--- src/rtl/arbiter_request_agent_if.sv ---
// Handshake bundle between a request agent and its matrix arbiter.
// The master side drives pushes and arbiter grants; the slave side is the agent.
interface arbiter_request_agent_if #(
    parameter int unsigned NUM_REQUESTORS = 4,
    parameter int unsigned COUNT_WIDTH    = 4,
    parameter int unsigned STARVE_WIDTH   = 8
);
    logic [NUM_REQUESTORS-1:0]             push;
    logic [NUM_REQUESTORS-1:0]             grant;
    logic                                  grant_valid;
    logic [STARVE_WIDTH-1:0]               starve_limit;
    logic                                  clear_errors;
    logic [NUM_REQUESTORS-1:0]             req;
    logic [NUM_REQUESTORS*COUNT_WIDTH-1:0] pending_count;
    logic [NUM_REQUESTORS-1:0]             done;
    logic [NUM_REQUESTORS-1:0]             starved;
    logic [NUM_REQUESTORS-1:0]             overflow;
    logic                                  spurious_grant;

    modport master (
        output push, grant, grant_valid, starve_limit, clear_errors,
        input  req, pending_count, done, starved, overflow, spurious_grant
    );

    modport slave (
        input  push, grant, grant_valid, starve_limit, clear_errors,
        output req, pending_count, done, starved, overflow, spurious_grant
    );
endinterface

--- src/rtl/arbiter_request_agent.sv ---
// Per-channel pending-transaction tracker feeding a matrix arbiter, with drain
// pulses, starvation detection and sticky overflow / grant-protocol error flags.
module arbiter_request_agent #(
    parameter int unsigned NUM_REQUESTORS = 4,
    parameter int unsigned COUNT_WIDTH    = 4,
    parameter int unsigned STARVE_WIDTH   = 8
) (
    input logic                    clk,
    input logic                    rst,
    arbiter_request_agent_if.slave bus
);

    localparam logic [COUNT_WIDTH-1:0]  CountMax = '1;
    localparam logic [COUNT_WIDTH-1:0]  CountOne = COUNT_WIDTH'(1);
    localparam logic [STARVE_WIDTH-1:0] WaitMax  = '1;

    logic [COUNT_WIDTH-1:0]    count_q [NUM_REQUESTORS];
    logic [COUNT_WIDTH-1:0]    count_d [NUM_REQUESTORS];
    logic [STARVE_WIDTH-1:0]   wait_q  [NUM_REQUESTORS];
    logic [STARVE_WIDTH-1:0]   wait_d  [NUM_REQUESTORS];
    logic [NUM_REQUESTORS-1:0] done_q, done_d;
    logic [NUM_REQUESTORS-1:0] overflow_q, overflow_d;
    logic                      spurious_q, spurious_d;

    logic [NUM_REQUESTORS-1:0] consume;
    logic [NUM_REQUESTORS-1:0] nonzero;
    logic [NUM_REQUESTORS-1:0] req;
    logic                      orphan_grant;
    logic                      multi_grant;
    logic                      valid_mismatch;

    // Request masks the last in-flight grant so the arbiter never over-grants.
    always_comb begin
        nonzero = '0;
        consume = '0;
        req     = '0;
        for (int i = 0; i < NUM_REQUESTORS; i++) begin
            nonzero[i] = (count_q[i] != '0);
            consume[i] = bus.grant[i] && nonzero[i];
            req[i]     = (count_q[i] > CountOne) ||
                         ((count_q[i] == CountOne) && !bus.grant[i]);
        end
    end

    always_comb begin
        overflow_d = bus.clear_errors ? '0 : overflow_q;
        done_d     = '0;
        for (int i = 0; i < NUM_REQUESTORS; i++) begin
            count_d[i] = count_q[i];
            if (bus.push[i] && !consume[i]) begin
                if (count_q[i] == CountMax) begin
                    overflow_d[i] = 1'b1;
                end else begin
                    count_d[i] = count_q[i] + CountOne;
                end
            end else if (!bus.push[i] && consume[i]) begin
                count_d[i] = count_q[i] - CountOne;
            end
            done_d[i] = (count_q[i] == CountOne) && (count_d[i] == '0);
        end
    end

    always_comb begin
        for (int i = 0; i < NUM_REQUESTORS; i++) begin
            wait_d[i] = wait_q[i];
            if (!nonzero[i] || bus.grant[i]) begin
                wait_d[i] = '0;
            end else if (req[i] && (wait_q[i] != WaitMax)) begin
                wait_d[i] = wait_q[i] + STARVE_WIDTH'(1);
            end
        end
    end

    always_comb begin
        orphan_grant   = |(bus.grant & ~nonzero);
        multi_grant    = (bus.grant & (bus.grant - NUM_REQUESTORS'(1))) != '0;
        valid_mismatch = bus.grant_valid != (|bus.grant);
        // A fresh violation wins over a same-cycle clear.
        if (orphan_grant || multi_grant || valid_mismatch) begin
            spurious_d = 1'b1;
        end else if (bus.clear_errors) begin
            spurious_d = 1'b0;
        end else begin
            spurious_d = spurious_q;
        end
    end

    always_ff @(posedge clk or negedge rst) begin
        if (!rst) begin
            for (int i = 0; i < NUM_REQUESTORS; i++) begin
                count_q[i] <= '0;
                wait_q[i]  <= '0;
            end
            done_q     <= '0;
            overflow_q <= '0;
            spurious_q <= 1'b0;
        end else begin
            for (int i = 0; i < NUM_REQUESTORS; i++) begin
                count_q[i] <= count_d[i];
                wait_q[i]  <= wait_d[i];
            end
            done_q     <= done_d;
            overflow_q <= overflow_d;
            spurious_q <= spurious_d;
        end
    end

    always_comb begin
        bus.pending_count = '0;
        bus.starved       = '0;
        for (int i = 0; i < NUM_REQUESTORS; i++) begin
            bus.pending_count[i*COUNT_WIDTH +: COUNT_WIDTH] = count_q[i];
            bus.starved[i] = (bus.starve_limit != '0) && (wait_q[i] >= bus.starve_limit);
        end
    end

    assign bus.req            = req;
    assign bus.done           = done_q;
    assign bus.overflow       = overflow_q;
    assign bus.spurious_grant = spurious_q;

endmodule

--- src/flat_wrapper.sv ---
// flat-port wrapper written by rule: the top's interface ports become plain ports
module arbiter_request_agent_flat 
#(
    parameter int unsigned NUM_REQUESTORS = 4,
    parameter int unsigned COUNT_WIDTH    = 4,
    parameter int unsigned STARVE_WIDTH   = 8
)
  (clk, rst, bus_push, bus_grant, bus_grant_valid, bus_starve_limit, bus_clear_errors, bus_req, bus_pending_count, bus_done, bus_starved, bus_overflow, bus_spurious_grant);
  arbiter_request_agent_if #(.NUM_REQUESTORS(NUM_REQUESTORS), .COUNT_WIDTH(COUNT_WIDTH), .STARVE_WIDTH(STARVE_WIDTH)) bus_i ();
  input logic clk;
  input logic rst;
  input wire logic [$bits(bus_i.push)-1:0] bus_push;
  input wire logic [$bits(bus_i.grant)-1:0] bus_grant;
  input wire logic [$bits(bus_i.grant_valid)-1:0] bus_grant_valid;
  input wire logic [$bits(bus_i.starve_limit)-1:0] bus_starve_limit;
  input wire logic [$bits(bus_i.clear_errors)-1:0] bus_clear_errors;
  output wire logic [$bits(bus_i.req)-1:0] bus_req;
  output wire logic [$bits(bus_i.pending_count)-1:0] bus_pending_count;
  output wire logic [$bits(bus_i.done)-1:0] bus_done;
  output wire logic [$bits(bus_i.starved)-1:0] bus_starved;
  output wire logic [$bits(bus_i.overflow)-1:0] bus_overflow;
  output wire logic [$bits(bus_i.spurious_grant)-1:0] bus_spurious_grant;
  assign bus_i.push = bus_push;
  assign bus_i.grant = bus_grant;
  assign bus_i.grant_valid = bus_grant_valid;
  assign bus_i.starve_limit = bus_starve_limit;
  assign bus_i.clear_errors = bus_clear_errors;
  assign bus_req = bus_i.req;
  assign bus_pending_count = bus_i.pending_count;
  assign bus_done = bus_i.done;
  assign bus_starved = bus_i.starved;
  assign bus_overflow = bus_i.overflow;
  assign bus_spurious_grant = bus_i.spurious_grant;
  arbiter_request_agent #(.NUM_REQUESTORS(NUM_REQUESTORS), .COUNT_WIDTH(COUNT_WIDTH), .STARVE_WIDTH(STARVE_WIDTH)) u_core (.clk(clk), .rst(rst), .bus(bus_i));
endmodule
--- config.mk ---
export PLATFORM = asap7
export DESIGN_NAME = arbiter_request_agent_flat
export DESIGN_NICKNAME = d
export VERILOG_FILES = /design/src/rtl/arbiter_request_agent_if.sv /design/src/rtl/arbiter_request_agent.sv /design/src/flat_wrapper.sv
export SDC_FILE = /design/constraint.sdc
export NUM_CORES = 1
export LEC_CHECK = 0
export ABC_AREA = 1
export BUFFER_PORTS_ARGS = -buffer_cell BUFx3_ASAP7_75t_R
export CORE_ASPECT_RATIO = 1.2
export CORE_MARGIN = 1
export CORE_UTILIZATION = 30
export CORNER = BC
export DETAILED_ROUTE_END_ITERATION = 8
export SETUP_SLACK_MARGIN = 20.0
export SYNTH_ARGS = -nofsm -noshare
export SYNTH_HDL_FRONTEND = slang
export SYNTH_SLANG_ARGS = --single-unit
export TNS_END_PERCENT = 5
--- constraint.sdc ---
# times in ps, capacitances in fF
create_clock -name clk -period 160 [get_ports clk]
set_input_delay 32 -clock clk [delete_from_list [all_inputs] [get_ports clk]]
set_output_delay 32 -clock clk [all_outputs]
set_load 3 [all_outputs]
* Yosys cells after proc, flatten, opt, wreduce, memory -nomap -nowiden
Cells that the tools add are included.
** Cells by class
- $add $sub $neg :: 13
- Multipliers :: 0
- Divide/modulo/power cells :: 0
- $lt $le $gt $ge :: 8
- Eq/ne operators :: 13
- Shifts and indexed selects :: 0
- Mux-type cells :: 31
- Bitwise logic cells :: 3
- Reduce and logical (&&, ||, !) cells :: 71
** Operators by type and width (number)
- 8-bit 2-to-1 mux :: 8
- 4-bit 2-to-1 mux :: 13
- 8-bit by 1-bit adder with 8-bit output, second input constant :: 4
- 8-bit >= comparator :: 4
- 8-bit inequality test, second input constant :: 4
- 1-bit logical AND :: 28
- 4-bit nonzero test :: 5
- 4-bit by 1-bit subtractor with 4-bit output, second input constant :: 5
- 4-bit by 1-bit adder with 4-bit output, second input constant :: 4
- 4-bit by 1-bit == test with 1-bit output, second input constant :: 4
- 4-bit == test, second input constant :: 4
- 4-bit by 1-bit > comparator with 1-bit output, second input constant :: 4
- 1-bit zero test :: 16
- 4-bit zero test :: 4
- 1-bit logical OR :: 10
- 1-bit 2-to-1 mux :: 10
- 2-bit nonzero test :: 5
- 4-bit AND :: 2
- 8-bit nonzero test :: 1
- 4-bit OR reduction :: 2
- 4-bit inverter :: 1
- 1-bit inequality test :: 1
** Storage, ports and cells
- Bits in registers :: 57
- Latch bits :: 0
- Bits in writable memories :: 0
- ROM bits :: 0
- Input bits :: 20
- Word-level logic and storage cells :: 150
- Memories kept :: 0

* Longest topological paths before layout
Gate-level depths: netlist (run 1).
- Depth after elaboration :: 7
- Gate-level depth with buffers :: 8
- Depth with buffers taken out :: 8

* Least setup slack after synthesis (run 1)
Ideal clock, no wire load.
- Kind :: reg2out
- Start point :: register u_core.count_q, in the netlist u_core.bus.pending_count[1]
- End point :: output port bus_req[0]
- Data arrival time :: 148.1 ps
- Path slack :: -20.1 ps
- Stages on the path, launching flop included :: 6
- Path buffers :: 0
- Cells stage by stage :: DFFASRHQNx1 NAND2x1 INVx1 NAND2x1 AND2x2 OR4x1
** On the way
- Cells in the longest elaborated chain, start to end :: 3
- Elaborated cells on any way between the ends :: 4
** Ends and longest elaborated chain
- start, declared :: line arbiter_request_agent.sv:17 : logic [COUNT_WIDTH-1:0] count_q [NUM_REQUESTORS];
- start signal, assigned by index :: line arbiter_request_agent.sv:99 : count_q[i] <= count_d[i];
- branches (longest 2 deep; another with 4-bit by 1-bit > comparator with 1-bit output)
- 1-bit logical OR * :: line arbiter_request_agent.sv:40 : req[i] = (count_q[i] > CountOne) ||
- end, declared :: line flat_wrapper.sv:17 : output wire logic [$bits(bus_i.req)-1:0] bus_req;
Every way passes the cells marked *.

* Final worst setup path (run 1)
- Start point :: register u_core.wait_q[30] in the netlist's numbering
- End point :: output port bus_starved[0]
** On the way
- Cells in the longest elaborated chain, start to end :: 2
** Ends and longest elaborated chain
- start, declared :: line arbiter_request_agent.sv:19 : logic [STARVE_WIDTH-1:0] wait_q [NUM_REQUESTORS];
- start signal, assigned by index :: line arbiter_request_agent.sv:100 : wait_q[i] <= wait_d[i];
- 8-bit >= comparator :: line arbiter_request_agent.sv:113 : bus.starved[i] = (bus.starve_limit != '0) && (wait_q[i] >= bus.starve_limit);
- 1-bit logical AND :: line arbiter_request_agent.sv:113
- end, declared :: line flat_wrapper.sv:20 : output wire logic [$bits(bus_i.starved)-1:0] bus_starved;
Every way passes these cells.

==> impl_metrics.py, run 1 <==
metrics = {
    "route": {
        "routedLengthm2_um": 498,
        "ant_nets": 0,
        "viasPerCell": 5.75,
        "initialDrtViolationCount": 77,
        "drt_drc_violations_left": 0,
        "wl_m4_um": 66,
        "wl_m3_um": 694,
        "firstDrtPassIters": 4,
        "routed-via-count": 4734,
        "route.final.wire_length_um": 1290,
        "wirelength_per_cell_um": 1.57,
    },
    "layout": {
        "antenna_cells_inserted": 0,
        "final-seq-area_um2": 21.6,
        "nNetsFinal": 724,
        "multiInputGateArea_um2": 37.6,
        "nFillCells": 1050,
        "drive_above_1_share_pct": 47.5,
        "mostFrequentLayoutCell": "BUFx3_ASAP7_75t_R",
        "post_layout_nonfiller_instances": 824,
        "area.growth.synth_to_final_pct": 41.9,
        "highest_count_cells_in_the_layout_ignoring_fill_and_taps": "147 x BUFx3_ASAP7_75t_R, 57 x DFFASRHQNx1_ASAP7_75t_R, 57 x TIEHIx1_ASAP7_75t_R",
    },
    "global_route": {
        "first_pass_grt_wire_length_um": 2180,
        "final_global_route_overflow_total": 0,
        "grtUsageTotal_pct": 6.21,
        "grt_start_max_net_pins": 24,
        "first_global_vias": 4826,
    },
    "logic_synthesis": {
        "yosysWarningCount": 1,
        "netlist_area_um2": 62.3,
        "yosys.cell_types.count": 35,
        "synth_area_leaders": "DFFASRHQNx1_ASAP7_75t_R 35%, NAND2x1_ASAP7_75t_R 7.7%, XOR2x2_ASAP7_75t_R 6.7%",
        "syn_area_per_cell_um2": 0.134,
        "synthesis.instances": 465,
        "synth_top_cell_by_area": "DFFASRHQNx1_ASAP7_75t_R",
        "synth_sequential_area_ratio_pct": 34.7,
        "synth-async-reset-ratio_pct": 100,
        "ys_dominant_reg_cell": "DFFASRHQNx1_ASAP7_75t_R",
        "synth_seq_cells": 57,
        "top_area_cell_type_share_of_the_netlist_area_pct": 34.7,
    },
    "placed_design": {
        "place.gp.congestion": 0.547,
        "buffer_ports.inserted": 52,
        "detailedPlacementHpwl_um": 1040,
        "post-place-cells": 793,
    },
    "clock_tree": {
        "clk_pin_slew_worst_paths_ps": 15,
        "clock_sinks": 57,
        "tritoncts.num_buffers": 9,
        "clk_latency_ps": 46,
        "clk_root_buffer_cell": "BUFx4_ASAP7_75t_R",
        "htree_levels": 3,
        "ctsLongestPathBuffers": 2,
        "cts_tree": "done",
    },
    "timing": {
        "setup-violations-final": 53,
        "rsz0062_at_grt": "yes",
        "final_min_period_over_clock_period_pct": 140,
        "timing_max_transition_violations_final": 0,
        "fin_skew_ps": 2.47,
        "timing.final.crit_period_ps": 224,
        "max_clock_freq_mhz": 4470,
        "layout_setup_ws_ps": -64.0,
        "relSlewSlack_pct": 82.0,
        "final_hold_viol_count": 0,
        "worst_pin_slew_ps": 57.5,
    },
    "die": {
        "die_x_um": 15.2,
        "floorplan.die.height_um": 17.8,
        "floorplan.die_area_um2": 269,
        "core_area_um2": 205,
        "fp-row-count": 58,
        "floorplan.io_pins": 53,
        "floorplan.initialDensity_pct": 30.3,
    },
    "power_and_ir_drop": {
        "internal-power_uw": 1830,
        "pwr-share-comb_pct": 64.4,
        "p_sw_uw": 1320,
        "part_of_the_power_in_registers_pct": 21.8,
        "clock_power_share_pct": 13.8,
        "total_power_uw": 3150,
        "total_leakage_power_uw": 0.0544,
        "max-vdd-ir-drop_v": 0.00726,
        "power.share.switching_pct": 41.9,
        "pwr_density_cell_nw_per_um2": 35600,
    },
    "worst_setup_path": {
        "reg2regPathDepth": 8,
        "crit-reg2reg-launch": "u_core.bus.pending_count[0]",
        "worstSetupEndpoint": "bus_starved[0]",
        "critPathMaxFanout": 3,
        "startpoint": "u_core.wait_q[30]",
        "cp.arrival_ps": 192,
        "crit_path_start_kind": "flop",
        "worstPathRequired_ps": 128,
        "reg2reg_to": "u_core.bus.done[0]",
        "worst_setup_end_kind": "output pin",
        "timing.setup.critical_path_class": "flop to output pin",
        "regToRegSetupSlack_ps": -18,
    },
    "status": {
        "failed_checks": "negative setup slack",
        "status": "finished, violations left",
    },
    "job": {
        "max_capacitance_violation_count": 0,
    },
    "worst_hold_path": {
        "hold_class": "input port to flop",
    },
}
-- logic make-up after synthesis --
group / share of synthesized area [%]
other: 0.0702
flip-flops: 34.7
adder cells (fa/ha/maj): 1.47
XOR/XNOR: 7.72
AND/OR/NAND/NOR: 28.4
AO/OA/AOI/OAI: 20.5
buffers and inverters: 7.14
-- cell usage after synthesis (4+ instances only) --
master and instances:
BUFx2_ASAP7_75t_R 6, AOI22x1_ASAP7_75t_R 9, AND2x2_ASAP7_75t_R 20, NOR2x1_ASAP7_75t_R 44, DFFASRHQNx1_ASAP7_75t_R 57, OAI21x1_ASAP7_75t_R 34
NOR2x2_ASAP7_75t_R 6, NAND2x2_ASAP7_75t_R 10, MAJx2_ASAP7_75t_R 7, NAND3x1_ASAP7_75t_R 9, OA21x2_ASAP7_75t_R 16, AND3x1_ASAP7_75t_R 12
INVx2_ASAP7_75t_R 4, INVx1_ASAP7_75t_R 71, OR4x1_ASAP7_75t_R 5, XNOR2x2_ASAP7_75t_R 4, AO21x1_ASAP7_75t_R 12, NAND2x1_ASAP7_75t_R 55
NOR3x1_ASAP7_75t_R 5, AOI21x1_ASAP7_75t_R 22, XOR2x2_ASAP7_75t_R 26, AO22x1_ASAP7_75t_R 5, AO32x1_ASAP7_75t_R 4
-- worst max-delay path: stages (launching register included) --
cell and delay (ps):
DFFASRHQNx1_ASAP7_75t_R 49, INVx1_ASAP7_75t_R 14, NAND2x1_ASAP7_75t_R 10, AND3x1_ASAP7_75t_R 22
AND2x2_ASAP7_75t_R 17, OAI21x1_ASAP7_75t_R 8, AOI21x1_ASAP7_75t_R 9, BUFx3_ASAP7_75t_R 17
-- state kept, by name, summed over array words and instances (netlist names) --
register,cells
u_core.wait_q,32
u_core.bus.overflow,4
u_core.bus.done,4
u_core.bus.spurious_grant,1
u_core.bus.pending_count,16
-- cell type report --
cell class,count,area share [%]
Inverter,77,4.39
Clock inverter,2,0.165
Multi-Input combinational cell,320,42.5
Timing Repair Buffer,182,20.1
Tap cell,116,3.83
Tie cell,57,2.82
Sequential cell,57,24.5
Clock buffer,13,1.72
-- power by group through the flow --
| stage | sequential [µW] | clock [µW] | combinational, µW |
|---|---|---|---|
| floorplan | 717 | 0 | 1140 |
| CTS | 687 | 444 | 2010 |
| detailed placement | 699 | 0 | 1780 |
| global route | 695 | 460 | 2110 |
| global placement | 698 | 0 | 1770 |
| finish | 686 | 434 | 2030 |
-- repair_timing --
action / 4_1_cts / 5_1_grt
setup buffers: 11 / 1
gates resized for setup: 73 / 8
hold buffers: 3 / 1
endpoints found under the setup margin: 90 / 90
pin swaps: 34 / 20
endpoints found under the hold margin: 22 / 2
-- how the worst min path moves through the flow --
stage,from,to,slack [ps],cells past startpoint
3_3_place_gp,rst,u_core.wait_q[27],37,1
6_report,bus_push[3],u_core.bus.pending_count[14],7,3
4_1_cts,rst,u_core.wait_q[27],0.1,2
5_1_grt,bus_push[3],u_core.bus.pending_count[14],5,3
2_1_floorplan,rst,u_core.bus.done[0],15,0
3_5_place_dp,rst,u_core.wait_q[27],37,1
-- stage by stage --
step           setup TNS, ps  utilization, %  cell area (µm²)  hold slack, ps  setup WS [ps]
2_1_floorplan           -272               -             65.2            15.1          -14.6
6_report                -893            43.0             88.4            6.73          -64.0
4_1_cts                 -956            42.8             87.9           0.105          -65.5
3_3_place_gp            -178            40.2             82.6            37.5          -22.1
3_5_place_dp            -241            40.2             82.6            37.4          -22.5
5_1_grt                -1279            43.0             88.4            4.59          -71.4
-- metal layers --
layer / track usage (%) / part of all wire, %
M7: 0 / 0
M5: 1.99 / 2.5
M4: 1.50 / 5.1
M6: 0 / 0
M3: 13.5 / 54
M2: 13.1 / 39
Note: power is estimated with default switching activity, not from simulation.
==> inputs of run 2 (changes only) <==
==> constraint.sdc (replaced) <==
# times in ps, capacitances in fF
create_clock -name clk -period 210 [get_ports clk]
set_input_delay 42 -clock clk [delete_from_list [all_inputs] [get_ports clk]]
set_output_delay 42 -clock clk [all_outputs]
set_load 3 [all_outputs]
==> impl_metrics.py, run 2 (synthesis results as in run 1) <==
metrics = {
    "clock_tree": {
        "clk_pin_slew_worst_paths_ps": 17,
        "clock_sinks": 57,
        "cts_tree": "done",
        "clk_root_buffer_cell": "BUFx4_ASAP7_75t_R",
        "clk_latency_ps": 47,
        "tritoncts.num_buffers": 9,
        "ctsLongestPathBuffers": 2,
        "htree_levels": 3,
    },
    "status": {
        "failed_checks": "negative setup slack",
        "status": "finished, violations left",
    },
    "worst_setup_path": {
        "critPathMaxStageDelay_ps": 47,
        "cp.arrival_ps": 197,
        "timing.critical_path.slowest_stage_cell": "DFFASRHQNx1_ASAP7_75t_R",
        "critPathMaxFanout": 2,
        "crit_chain": "XOR2x2 -> AND3x1 -> AND2x2 -> OAI21x1 -> AOI21x1 -> BUFx3",
        "worstPathRequired_ps": 168,
        "crit_path_start_kind": "flop",
        "timing.setup.critical_path_class": "flop to output pin",
        "worst_setup_end_kind": "output pin",
    },
    "layout": {
        "mostFrequentLayoutCell": "BUFx3_ASAP7_75t_R",
        "highest_count_cells_in_the_layout_ignoring_fill_and_taps": "64 x BUFx3_ASAP7_75t_R, 61 x INVx1_ASAP7_75t_R, 57 x DFFASRHQNx1_ASAP7_75t_R, 57 x TIEHIx1_ASAP7_75t_R, 53 x NAND2x1_ASAP7_75t_R",
        "drive_above_1_share_pct": 34.6,
        "largest_register_ffs": 32,
        "regMostFlops": "u_core.wait_q",
        "nNetsFinal": 611,
        "area.growth.synth_to_final_pct": 21.5,
        "antenna_cells_inserted": 0,
        "postLayoutCoreUtil_pct": 36.8,
    },
    "die": {
        "floorplan.die.height_um": 17.8,
        "floorplan.initialDensity_pct": 30.3,
        "core_area_um2": 205,
        "die_x_um": 15.2,
        "fp-row-count": 58,
        "floorplan.die_area_um2": 269,
        "floorplan.io_pins": 53,
    },
    "power_and_ir_drop": {
        "clock_power_share_pct": 18.3,
        "max-vdd-ir-drop_v": 0.00648,
        "internal-power_uw": 1100,
        "total_leakage_power_uw": 0.0408,
        "p_sw_uw": 904,
        "pwr_density_cell_nw_per_um2": 26400,
        "total_power_uw": 2000,
        "part_of_the_power_in_registers_pct": 28.0,
        "power.share.switching_pct": 45.2,
        "pwr-share-comb_pct": 53.7,
    },
    "global_route": {
        "first_global_vias": 4213,
        "final_global_route_overflow_total": 0,
        "first_pass_grt_wire_length_um": 1990,
        "grtUsageTotal_pct": 5.69,
        "grt_start_max_net_pins": 58,
    },
    "timing": {
        "fin_setup_tns_ps": -105,
        "max_clock_freq_mhz": 4190,
        "fin_skew_ps": 3.04,
        "setup-violations-final": 5,
        "layout_setup_ws_ps": -28.5,
        "rsz0062_at_grt": "yes",
        "timing.final.crit_period_ps": 239,
        "timing_max_transition_violations_final": 0,
        "final_min_period_over_clock_period_pct": 114,
        "worst_pin_slew_ps": 139,
        "relSlewSlack_pct": 56.7,
        "final_hold_viol_count": 0,
    },
    "placed_design": {
        "detailedPlacementHpwl_um": 957,
        "buffer_ports.inserted": 52,
        "place.gp.congestion": 0.562,
    },
    "route": {
        "firstDrtPassIters": 4,
        "route.final.wire_length_um": 1210,
        "drt_drc_violations_left": 0,
        "routed-via-count": 4254,
        "wirelength_per_cell_um": 1.70,
        "ant_nets": 0,
        "initialDrtViolationCount": 73,
        "viasPerCell": 5.97,
    },
    "worst_hold_path": {
        "hold_class": "input port to flop",
    },
    "job": {
        "max_capacitance_violation_count": 0,
    },
}
## run 2: cell count changes in the layout (fill, tap and decap cells not counted), moves of 3 or more
cell	previous run	this run
AND2x2_ASAP7_75t_R	16	20
AND2x4_ASAP7_75t_R	4	0
BUFx2_ASAP7_75t_R	5	2
BUFx3_ASAP7_75t_R	147	64
BUFx6f_ASAP7_75t_R	30	4
INVx1_ASAP7_75t_R	56	61
INVx2_ASAP7_75t_R	9	13
INVx3_ASAP7_75t_R	13	4
NAND2x1_ASAP7_75t_R	49	53
NAND2x2_ASAP7_75t_R	16	12
NOR2x1_ASAP7_75t_R	38	43
NOR2x2_ASAP7_75t_R	12	7
## run 2: worst paths after layout
check	start	end	slack [ps]	cells past startpoint
min	bus_clear_errors	u_core.bus.overflow[3]	13	3
max	u_core.wait_q[31]	bus_starved[0]	-29	6
min reg2reg	u_core.bus.overflow[3]	u_core.bus.overflow[3]	41	1
max reg2reg	u_core.wait_q[0]	u_core.wait_q[0]	21	7
min in group asynchronous	rst	u_core.bus.overflow[2]	15	1
max in group asynchronous	rst	u_core.wait_q[29]	163	1
## run 2: per-stage QoR
stage | worst slack [ps] | hold WS [ps] | instance area (µm²) | std cells
2_1_floorplan | 19.9 | 25.1 | 64.8 | 521
3_3_place_gp | 7.37 | 40.7 | 72.9 | 693
3_5_place_dp | 4.91 | 41.5 | 72.9 | 693
4_1_cts | -30.0 | 10.4 | 75.2 | 711
5_1_grt | -35.7 | 10.1 | 75.7 | 712
6_report | -28.5 | 12.6 | 75.7 | 712
## run 2: area by class of cell
class	instances	area [µm²]
inverter	77	3.65
multi-input combinational	320	36.4
sequential	57	21.6
tap	116	3.38
timing repair buffer	69	6.25
clock buffer	13	1.63
clock inverter	3	0.248
fill	985	130
tie	57	2.49
## run 2: routing by layer
layer	up-vias	track usage [%]	wire length, µm
M7	-	0	1
M6	2	0	0
M5	2	1.81	33
M4	33	1.88	88
M3	159	11.8	616
M2	2367	12.3	470
M1	1691	-	-
## run 2: power groups by stage
stage	Sequential (µW)	Combinational [µW]	Clock (µW)
CTS	563	1060	371
global placement	567	1040	0
detailed placement	569	1050	0
floorplan	546	854	0
finish	560	1070	366
global route	569	1120	385
## run 2: what timing repair did
item	4_1_cts	5_1_grt
setup endpoints to repair	10	27
pin swaps	8	6
setup buffers	1	1
gates resized for setup	9	14
endpoints found under the hold margin	1	0
hold buffers	1	0
## run 2: critical path: cells and delay by family (launching register included)
family / cells / cell delay, ps
DFF: 1 / 47
xor gates and xnor gates: 1 / 28
and+or+nand+nor: 2 / 39
buffers and inverters: 1 / 17
AOI/OAI and AO/OA: 2 / 18
==> inputs of run 3 (changes only) <==
--- a/config.mk
+++ b/config.mk
@@ -5,13 +5,14 @@
 export SDC_FILE = /design/constraint.sdc
 export NUM_CORES = 1
 export LEC_CHECK = 0
-export ABC_AREA = 1
+export ABC_AREA = 0
 export BUFFER_PORTS_ARGS = -buffer_cell BUFx3_ASAP7_75t_R
 export CORE_ASPECT_RATIO = 1.2
 export CORE_MARGIN = 1
 export CORE_UTILIZATION = 30
 export CORNER = BC
 export DETAILED_ROUTE_END_ITERATION = 8
+export PLACE_DENSITY_LB_ADDON = 0.25
 export SETUP_SLACK_MARGIN = 20.0
 export SYNTH_ARGS = -nofsm -noshare
 export SYNTH_HDL_FRONTEND = slang
==> impl_metrics.py, run 3 <==
metrics = {
    "placed_design": {
        "post-place-cells": 661,
        "preCtsSetupSlack_ps": -8.26,
        "buffer_ports.inserted": 52,
        "detailedPlacementHpwl_um": 887,
        "place.gp.congestion": 0.549,
    },
    "timing": {
        "setup-violations-final": 6,
        "worst_pin_slew_ps": 136,
        "timing.final.crit_period_ps": 247,
        "max_clock_freq_mhz": 4050,
        "holdWs_ps": 12.8,
        "final_min_period_over_clock_period_pct": 118,
        "relSlewSlack_pct": 57.6,
        "timing_max_transition_violations_final": 0,
        "final_hold_viol_count": 0,
        "fin_skew_ps": 3.21,
        "fin_setup_tns_ps": -146,
        "rsz0062_at_grt": "yes",
        "layout_setup_ws_ps": -36.8,
    },
    "layout": {
        "nFillCells": 943,
        "highest_count_cells_in_the_layout_ignoring_fill_and_taps": "93 x BUFx3_ASAP7_75t_R, 57 x DFFASRHQNx1_ASAP7_75t_R, 57 x TIEHIx1_ASAP7_75t_R",
        "post_layout_nonfiller_instances": 677,
        "regMostFlops": "u_core.wait_q",
        "largest_register_ffs": 32,
        "drive_above_1_share_pct": 39.9,
        "area.growth.synth_to_final_pct": 26.7,
        "antenna_cells_inserted": 0,
        "mostFrequentLayoutCell": "BUFx3_ASAP7_75t_R",
        "nNetsFinal": 583,
    },
    "global_route": {
        "grt_start_max_net_pins": 58,
        "first_pass_grt_wire_length_um": 1950,
        "grtUsageTotal_pct": 5.97,
        "first_global_vias": 4239,
        "final_global_route_overflow_total": 0,
    },
    "logic_synthesis": {
        "synthMostInstantiatedCell": "DFFASRHQNx1_ASAP7_75t_R",
        "synth-async-reset-ratio_pct": 100,
        "top_area_cell_type_share_of_the_netlist_area_pct": 38.0,
        "netlist_area_um2": 56.8,
        "synthesis.instances": 424,
        "synth_seq_cells": 57,
        "yosys.cell_types.count": 41,
        "commonest_cells_post_synth": "57 x DFFASRHQNx1_ASAP7_75t_R, 47 x INVx1_ASAP7_75t_R, 33 x AO21x1_ASAP7_75t_R, 24 x BUFx2_ASAP7_75t_R",
        "synth_area_leaders": "DFFASRHQNx1_ASAP7_75t_R 38%, AO21x1_ASAP7_75t_R 5.1%, OA21x2_ASAP7_75t_R 4.0%",
        "synth_top_cell_by_area": "DFFASRHQNx1_ASAP7_75t_R",
        "syn_area_per_cell_um2": 0.134,
        "ys_dominant_reg_cell": "DFFASRHQNx1_ASAP7_75t_R",
        "yosysWarningCount": 1,
        "synth_sequential_area_ratio_pct": 38.0,
    },
    "clock_tree": {
        "cts_tree": "done",
        "ctsLongestPathBuffers": 2,
        "clk_latency_ps": 46,
        "clock_sinks": 57,
        "clk_pin_slew_worst_paths_ps": 16,
        "post-cts-setup-buffer-count": 0,
        "htree_levels": 3,
        "tritoncts.num_buffers": 9,
        "clk_root_buffer_cell": "BUFx4_ASAP7_75t_R",
    },
    "die": {
        "die_x_um": 14.6,
        "floorplan.initialDensity_pct": 30.5,
        "floorplan.io_pins": 53,
        "floorplan.die.height_um": 17.1,
        "core_area_um2": 186,
        "fp-row-count": 55,
        "floorplan.die_area_um2": 249,
    },
    "worst_setup_path": {
        "timing.setup.critical_path_class": "flop to output pin",
        "worstPathRequired_ps": 168,
        "worst_setup_end_kind": "output pin",
        "crit_path_start_kind": "flop",
        "cp.arrival_ps": 205,
        "critPathMaxFanout": 3,
    },
    "route": {
        "firstDrtPassIters": 4,
        "viasPerCell": 6.60,
        "initialDrtViolationCount": 78,
        "routed-via-count": 4468,
        "route.final.wire_length_um": 1180,
        "drt_drc_violations_left": 0,
        "ant_nets": 0,
        "wirelength_per_cell_um": 1.74,
    },
    "power_and_ir_drop": {
        "total_leakage_power_uw": 0.0412,
        "pwr_density_cell_nw_per_um2": 22000,
        "max-vdd-ir-drop_v": 0.00459,
    },
    "status": {
        "failed_checks": "negative setup slack",
        "status": "finished, violations left",
    },
    "job": {
        "max_capacitance_violation_count": 0,
    },
    "worst_hold_path": {
        "hold_class": "input port to async pin",
    },
}
-- run 3: routing by layer --
metal | GRT usage [%] | routed length (µm) | vias up
M1 | - | - | 1735
M5 | 1.95 | 30 | 0
M6 | 0 | 0 | 0
M7 | 0 | 0 | -
M2 | 13.3 | 471 | 2492
M4 | 2.08 | 98 | 33
M3 | 11.8 | 575 | 208
-- run 3: timing repair --
| item | CTS | global route |
|---|---|---|
| hold buffers | 0 | 1 |
| setup endpoints to repair | 23 | 32 |
| pin swaps | 20 | 21 |
| endpoints found under the hold margin | 0 | 2 |
| gates resized for setup | 12 | 10 |
| gates cloned | 0 | 0 |
-- run 3: report_power, final --
part / switching, µW / internal [µW]
Sequential: 81.8 / 385
Clock: 149 / 256
Combinational: 370 / 342
-- run 3: kinds of logic after synthesis --
kind of cell               Yosys count  share of synthesized area, %
AOI/OAI and AO/OA                  126                          24.7
DFF                                 57                          38.0
xor gates and xnor gates            16                          4.57
and+or+nand+nor                    147                          24.7
adders and majority gates            3                         0.693
buffers and inverters               74                          7.16
other                                1                        0.0770
-- run 3: layout make-up --
| type | instances | area (µm²) | area share, % |
|---|---|---|---|
| Tap cell | 110 | 3.21 | 4.46 |
| Inverter | 47 | 2.20 | 3.06 |
| Timing Repair Buffer | 99 | 8.94 | 12.4 |
| Clock buffer | 15 | 2.10 | 2.92 |
| Tie cell | 57 | 2.49 | 3.46 |
| Multi-Input combinational cell | 292 | 31.4 | 43.7 |
| Sequential cell | 57 | 21.6 | 30.0 |
-- run 3: metrics by stage --
step           util [%]  power (µW)  instance area, µm²
2_1_floorplan         -         980                59.3
3_3_place_gp       37.1        1160                69.1
3_5_place_dp       37.1        1170                69.1
4_1_cts            38.5        1590                71.7
5_1_grt            38.7        1640                72.0
6_report           38.7        1580                72.0
-- run 3: critical path: stages (launching register included) --
cell                     delay, ps
DFFASRHQNx1_ASAP7_75t_R         47
OA211x2_ASAP7_75t_R             25
OA222x2_ASAP7_75t_R             21
OA21x2_ASAP7_75t_R              18
OR4x1_ASAP7_75t_R               25
OAI21x1_ASAP7_75t_R              7
BUFx3_ASAP7_75t_R               15
-- run 3: worst paths after layout --
kind                       slack (ps)                   start  depth (start not counted)                      to
setup / recovery                  -37       u_core.wait_q[25]                          6          bus_starved[0]
hold / removal                     13                     rst                          1       u_core.wait_q[27]
setup reg to reg                    9        u_core.wait_q[1]                          5        u_core.wait_q[2]
hold reg to reg                    39  u_core.bus.overflow[1]                          1  u_core.bus.overflow[1]
max in group asynchronous         164                     rst                          1  u_core.bus.overflow[3]
min in group clk                   14        bus_clear_errors                          3  u_core.bus.overflow[2]
